$ cat src/rtl/cc_frame_driver.sv
// Streams a two-channel half-buffer frame into a pair of FFT AXIS ports, preceded by one config beat per channel.
// Optional macro CC_SYNC_CHECK_EN enables the sticky x/y tready mismatch detector on sync_err.
module cc_frame_driver #(
  parameter int          SAMPLE_W       = 10,
  parameter int          N_FFT          = 256,
  parameter logic [15:0] SCALE_SCHEDULE = 16'b01_01_01_01_01_01_01_10,
  parameter int          FWD            = 1
) (
  input  logic                            clk,
  input  logic                            reset,
  input  logic                            wr_en,
  input  logic [$clog2(N_FFT/2)-1:0]      wr_addr,
  input  logic [SAMPLE_W-1:0]             wr_x,
  input  logic [SAMPLE_W-1:0]             wr_y,
  input  logic                            start,
  output logic                            busy,
  output logic                            done,
  output logic                            x_cfg_tvalid,
  output logic                            y_cfg_tvalid,
  input  logic                            x_cfg_tready,
  input  logic                            y_cfg_tready,
  output logic [23:0]                     cfg_tdata,
  output logic [31:0]                     x_tdata,
  output logic [31:0]                     y_tdata,
  output logic                            x_tvalid,
  output logic                            y_tvalid,
  input  logic                            x_tready,
  input  logic                            y_tready,
  output logic                            x_tlast,
  output logic                            y_tlast,
  output logic                            sync_err
);

  localparam int HALF = N_FFT / 2;
  localparam int AW   = $clog2(HALF);
  localparam int KW   = $clog2(N_FFT);

  typedef enum logic [1:0] {S_IDLE, S_CONFIG, S_STREAM, S_DONE} state_t;

  state_t              state_q, state_d;
  logic [KW-1:0]       k_q, k_d;
  logic                x_cfg_tvalid_q, x_cfg_tvalid_d;
  logic                y_cfg_tvalid_q, y_cfg_tvalid_d;
  logic                x_tvalid_q, x_tvalid_d;
  logic                y_tvalid_q, y_tvalid_d;
  logic                tlast_q, tlast_d;
  logic [15:0]         x_re_q, x_re_d;
  logic [15:0]         y_re_q, y_re_d;

  logic [SAMPLE_W-1:0] xbuf [HALF];
  logic [SAMPLE_W-1:0] ybuf [HALF];
  logic [SAMPLE_W-1:0] x_rd_q, y_rd_q;
  logic [AW-1:0]       rd_addr;

  logic                cfg_done, beat_done, last_k, load;
  logic [KW-1:0]       ld_idx;

  assign cfg_done  = (!x_cfg_tvalid_q || x_cfg_tready) && (!y_cfg_tvalid_q || y_cfg_tready);
  assign beat_done = (!x_tvalid_q || x_tready) && (!y_tvalid_q || y_tready);
  assign last_k    = (k_q == KW'(N_FFT - 1));
  assign load      = ((state_q == S_CONFIG) && cfg_done) ||
                     ((state_q == S_STREAM) && beat_done && !last_k);
  // Index of the sample that the next load presents; its buffer word is already in x_rd_q/y_rd_q.
  assign ld_idx    = (state_q == S_STREAM) ? k_q + KW'(1) : '0;

  // Buffers are never reset; the read address looks one sample ahead so a new beat can load every cycle.
  always_ff @(posedge clk) begin
    if (state_q == S_IDLE && wr_en) begin
      xbuf[wr_addr] <= wr_x;
      ybuf[wr_addr] <= wr_y;
    end
    x_rd_q <= xbuf[rd_addr];
    y_rd_q <= ybuf[rd_addr];
  end

  always_ff @(posedge clk or posedge reset) begin
    if (reset) begin
      state_q        <= S_IDLE;
      k_q            <= '0;
      x_cfg_tvalid_q <= 1'b0;
      y_cfg_tvalid_q <= 1'b0;
      x_tvalid_q     <= 1'b0;
      y_tvalid_q     <= 1'b0;
      tlast_q        <= 1'b0;
      x_re_q         <= '0;
      y_re_q         <= '0;
    end else begin
      state_q        <= state_d;
      k_q            <= k_d;
      x_cfg_tvalid_q <= x_cfg_tvalid_d;
      y_cfg_tvalid_q <= y_cfg_tvalid_d;
      x_tvalid_q     <= x_tvalid_d;
      y_tvalid_q     <= y_tvalid_d;
      tlast_q        <= tlast_d;
      x_re_q         <= x_re_d;
      y_re_q         <= y_re_d;
    end
  end

  always_comb begin
    state_d = state_q;
    case (state_q)
      S_IDLE:   if (start) state_d = S_CONFIG;
      S_CONFIG: if (cfg_done) state_d = S_STREAM;
      S_STREAM: if (beat_done && last_k) state_d = S_DONE;
      S_DONE:   state_d = S_IDLE;
      default:  state_d = S_IDLE;
    endcase
  end

  always_comb begin
    x_cfg_tvalid_d = x_cfg_tvalid_q && !x_cfg_tready;
    y_cfg_tvalid_d = y_cfg_tvalid_q && !y_cfg_tready;
    x_tvalid_d     = x_tvalid_q && !x_tready;
    y_tvalid_d     = y_tvalid_q && !y_tready;
    tlast_d        = tlast_q;
    x_re_d         = x_re_q;
    y_re_d         = y_re_q;
    k_d            = k_q;
    if (state_q == S_IDLE && start) begin
      x_cfg_tvalid_d = 1'b1;
      y_cfg_tvalid_d = 1'b1;
    end
    if (load) begin
      x_tvalid_d = 1'b1;
      y_tvalid_d = 1'b1;
      k_d        = ld_idx;
      tlast_d    = (ld_idx == KW'(N_FFT - 1));
      // Upper half of the frame carries x, lower half carries y.
      x_re_d     = ld_idx[KW-1] ? 16'($signed(x_rd_q)) : 16'h0000;
      y_re_d     = ld_idx[KW-1] ? 16'h0000 : 16'($signed(y_rd_q));
    end
    if (state_q == S_STREAM && beat_done && last_k) begin
      tlast_d = 1'b0;
      k_d     = '0;
    end
    rd_addr = (state_d == S_STREAM) ? AW'(k_d + KW'(1)) : '0;
  end

  assign busy         = (state_q != S_IDLE);
  assign done         = (state_q == S_DONE);
  assign x_cfg_tvalid = x_cfg_tvalid_q;
  assign y_cfg_tvalid = y_cfg_tvalid_q;
  assign cfg_tdata    = {7'b0, SCALE_SCHEDULE, 1'(FWD)};
  assign x_tvalid     = x_tvalid_q;
  assign y_tvalid     = y_tvalid_q;
  assign x_tlast      = tlast_q;
  assign y_tlast      = tlast_q;
  assign x_tdata      = {16'h0000, x_re_q};
  assign y_tdata      = {16'h0000, y_re_q};

`ifdef CC_SYNC_CHECK_EN
  logic sync_err_q;

  always_ff @(posedge clk or posedge reset) begin
    if (reset) begin
      sync_err_q <= 1'b0;
    end else if (state_q == S_STREAM && x_tvalid_q && y_tvalid_q && (x_tready != y_tready)) begin
      sync_err_q <= 1'b1;
    end
  end

  assign sync_err = sync_err_q;
`else
  assign sync_err = 1'b0;
`endif

endmodule

$ cat config.mk
export PLATFORM = ihp-sg13g2
export DESIGN_NAME = cc_frame_driver
export DESIGN_NICKNAME = d
export VERILOG_FILES = /design/src/rtl/cc_frame_driver.sv
export SDC_FILE = /design/constraint.sdc
export NUM_CORES = 2
export LEC_CHECK = 0
export ABC_AREA = 0
export BUFFER_PORTS_ARGS = -buffer_cell sg13g2_buf_4
export CELL_PAD_IN_SITES_DETAIL_PLACEMENT = 0
export CELL_PAD_IN_SITES_GLOBAL_PLACEMENT = 2
export CORE_MARGIN = 18
export CORE_UTILIZATION = 40
export CTS_CLUSTER_SIZE = 6
export DETAILED_ROUTE_END_ITERATION = 8
export GPL_TIMING_DRIVEN = 0
export PLACE_DENSITY = 0.71
export SLEW_MARGIN = 20
export SYNTH_ARGS = -nofsm -noshare
export SYNTH_HDL_FRONTEND = slang
export SYNTH_SLANG_ARGS = --single-unit
$ cat constraint.sdc
create_clock -name clk -period 2.9 [get_ports clk]
set_clock_uncertainty 0.1 [all_clocks]
set_input_delay 0.145 -clock clk [delete_from_list [all_inputs] [get_ports clk]]
set_output_delay 0.145 -clock clk [all_outputs]
set_load 0.05 [all_outputs]
==> results.txt <==
Most common cell in the netlist - mux2_1
Power Density - 497 nW/um^2
Relative slew slack - 66.8%
Final setup fails - 28
Leakage - 18900 nW
Peak VDD IR - 23400 uV
Number of global-route vias before repair - 81500
Io pins - 132
Residual DRC count - 0
Fraction of layout cells with a size suffix above 1 - 9.96%
Antenna Nets Post-Route - 0
R2R depth - 16
Failing checks - fanout limit, setup timing
Fraction of the yosys area taken by sequential cells - 58.3%
Outcome - finished with violations
Period utilization - 122%
CP Launch Type - flop
Synth cell count leaders - 2617 x mux2_1, 2615 x dfrbpq_1, 727 x mux4_1
Clock transition at path regs - 0.02 ns
CTS tree - done
Initial DRC count - 8155
Dpl hpwl - 689000 um
MaxCap Viol Count - 0
Antenna violations before repair - 56
Area leader, netlist - dfrbpq_1
Die Ht - 777 um
Die footprint - 604000 um^2
Tapcell Cnt - 0
Synth top area share - 58.3%
Clk Latency, worst-skew pair - 0.52 ns
Routability-driven placement congestion ratio - 0.538
Post-synth top flop - dfrbpq_1
WL/cell - 71.1 um
Yosys reg bits - 2615
Root Buffer - buf_16
Via count - 82500
Crit path time final - 3.54 ns
Starting Density - 40.2%
Final Net Count - 11900
Mapped cell area - 220000 um^2
Die W - 777 um
Post-Route WL - 848000 um
Num Clock Sinks - 2615
Final Power - 0.138 W
Core Util, Final - 50.8%
Area Growth Syn to Fin - 26.2%
Synthesis Warnings - 1
Crit end category - flop
Design Area, Final - 277000 um^2
WP data required - 3.03 ns
I/O Buffers - 49
Max Fclk - 282 MHz
RSZ-0062 raised after global routing - yes
Pins Over Slew Limit - 0
Critical Path AT - 3.67 ns
Synth area leaders - dfrbpq_1 58%, mux2_1 22%, mux4_1 13%, buf_1 2.4%, nand2_1 0.91%
Via density - 6.92
Fillers - 28300
First-pass GRT wire length - 1050000 um
H-tree Lvls - 6
CTS Buf Count - 505
Core area - 546000 um^2
Worst Slack Setup Final - -0.644 ns
Worst slew pin tran - 0.832 ns
Area after DPL - 245000 um^2
Mapped Cells - 7801
Top fanout value on the critical path - 8
Total GRT Usage - 17.5%
Grt ovf - 0
Drt pass-1 iters - 5
Rows - 195
Clock Path Buffers - 4
Worst hold path depth - 2
Kind of critical path - flop to flop
Worst hold path type - flop to flop
Largest net degree at the start of global routing - 17
Max-fanout violation count - 6
Hold Vio Cnt, Final - 0
Distinct cell type count after synthesis - 38
Mean Syn Cell Area - 28.2 um^2
timing repair:
action | 4_1_cts | 5_1_grt
pin swaps | 46 | 52
hold buffers | 40 | 0
hold endpoints to repair | 157 | 0
resized for setup | 815 | 182
setup buffers | 64 | 39
endpoints found under the setup margin | 1676 | 675
critical path, cell delays in order, from the launching register on:
cell      delay, ns
dfrbpq_2       0.19
nand4_1        0.13
buf_4          0.11
or2_2          0.15
and2_1         0.09
a221oi_1       0.24
buf_8          0.17
buf_16         0.10
buf_4          0.14
buf_4          0.17
buf_8          0.16
mux4_1         0.13
nand2_1        0.08
nand3_1        0.10
nand4_1        0.45
mux2_1         0.27
a221oi_1       0.46
registers in the layout, indices dropped and copies added (netlist names):
signal,flops
y_re_q,10
y_cfg_tvalid,1
y_tvalid,1
xbuf,1280
y_rd_q,10
x_rd_q,10
x_cfg_tvalid,1
state_q,2
x_tvalid,1
x_re_q,10
x_tlast,1
ybuf,1280
k_q,8
cells by family (layout without fill, tap and decap cells):
logic type      after synthesis  after routing  synth area share (%)
simple gates                700            700                  2.63
other cells                   2           2655               0.00661
mux                        3344           3344                  34.2
compound gates              154            154                 0.726
buf+inv                     977           2447                  4.01
xor+xnor                      9              9                0.0595
flops                      2615           2615                  58.3
final cells by class:
cell class	count	area [um^2]	area share, %
timing repair buffer	964	12800	4.60
clock inverter	1	5.44	0.00196
inverter	21	114	0.0412
antenna	18	98.0	0.0353
multi-input combinational	4207	82900	29.9
clock buffer	517	23500	8.46
tie	2637	19100	6.90
sequential	2615	128000	46.2
buffer	944	10600	3.84
metal layers:
metal | GRT usage (%) | routed length [um] | vias to the layer above
Metal5 | 0.644 | 10200 | -
Metal4 | 2.74 | 65400 | 299
Metal3 | 30.4 | 402000 | 3893
Metal2 | 36.7 | 371000 | 41100
Metal1 | - | - | 37200
per-stage QoR:
step                      TNS, ns  worst slack [ns]  std cells  hold WS, ns
final                       -6.65            -0.644      11900        0.181
after CTS                  -28.06            -0.784      11900       0.0225
after global placement    -255.10             -2.02      10500        0.171
after detailed placement  -459.00             -3.16      11300        0.177
after global routing        -9.50            -0.907      11900       0.0280
after floorplan                 0             0.574      10400        0.157
path summary, 6_finish.rpt:
kind	start	endpoint	slack, ns
setup / recovery	k_q[2]	x_rd_q[1]	-0.64
hold / removal	y_rd_q[1]	y_re_q[1]	0.18
setup reg to reg	k_q[2]	x_rd_q[1]	-0.64
hold reg to reg	y_rd_q[1]	y_re_q[1]	0.18
max in group asynchronous	reset	k_q[0]	1.25
min in group asynchronous	reset	y_re_q[5]	0.39
power by group:
part,internal (W),total [W],switching (W)
clock,0.0258,0.0385,0.0127
combinational,0.0209,0.0457,0.0249
sequential,0.0525,0.0535,0.000914
layout by cell type (no fill, tap or decap), types with 9 or more instances in the layout:
master and instances:
a21oi_2 9, buf_4 159, or2_1 9, a22oi_1 24, and2_1 20, nor3_2 14, mux2_2 18, a21oi_1 29
nor3_1 11, o21ai_1 61, dfrbpq_1 2611, buf_1 1271, nand3_1 129, a221oi_1 23, mux2_1 2599, inv_1 22
mux4_1 727, tielo 48, buf_2 80, nor2b_1 16, nor2_1 126, dlygate4sd3_1 40, nand2_1 269, buf_8 264
nand4_1 31, tiehi 2589, nand2b_1 28, antennanp 18, nor2_2 9, buf_16 611
Note: power is estimated with default switching activity, not from simulation.
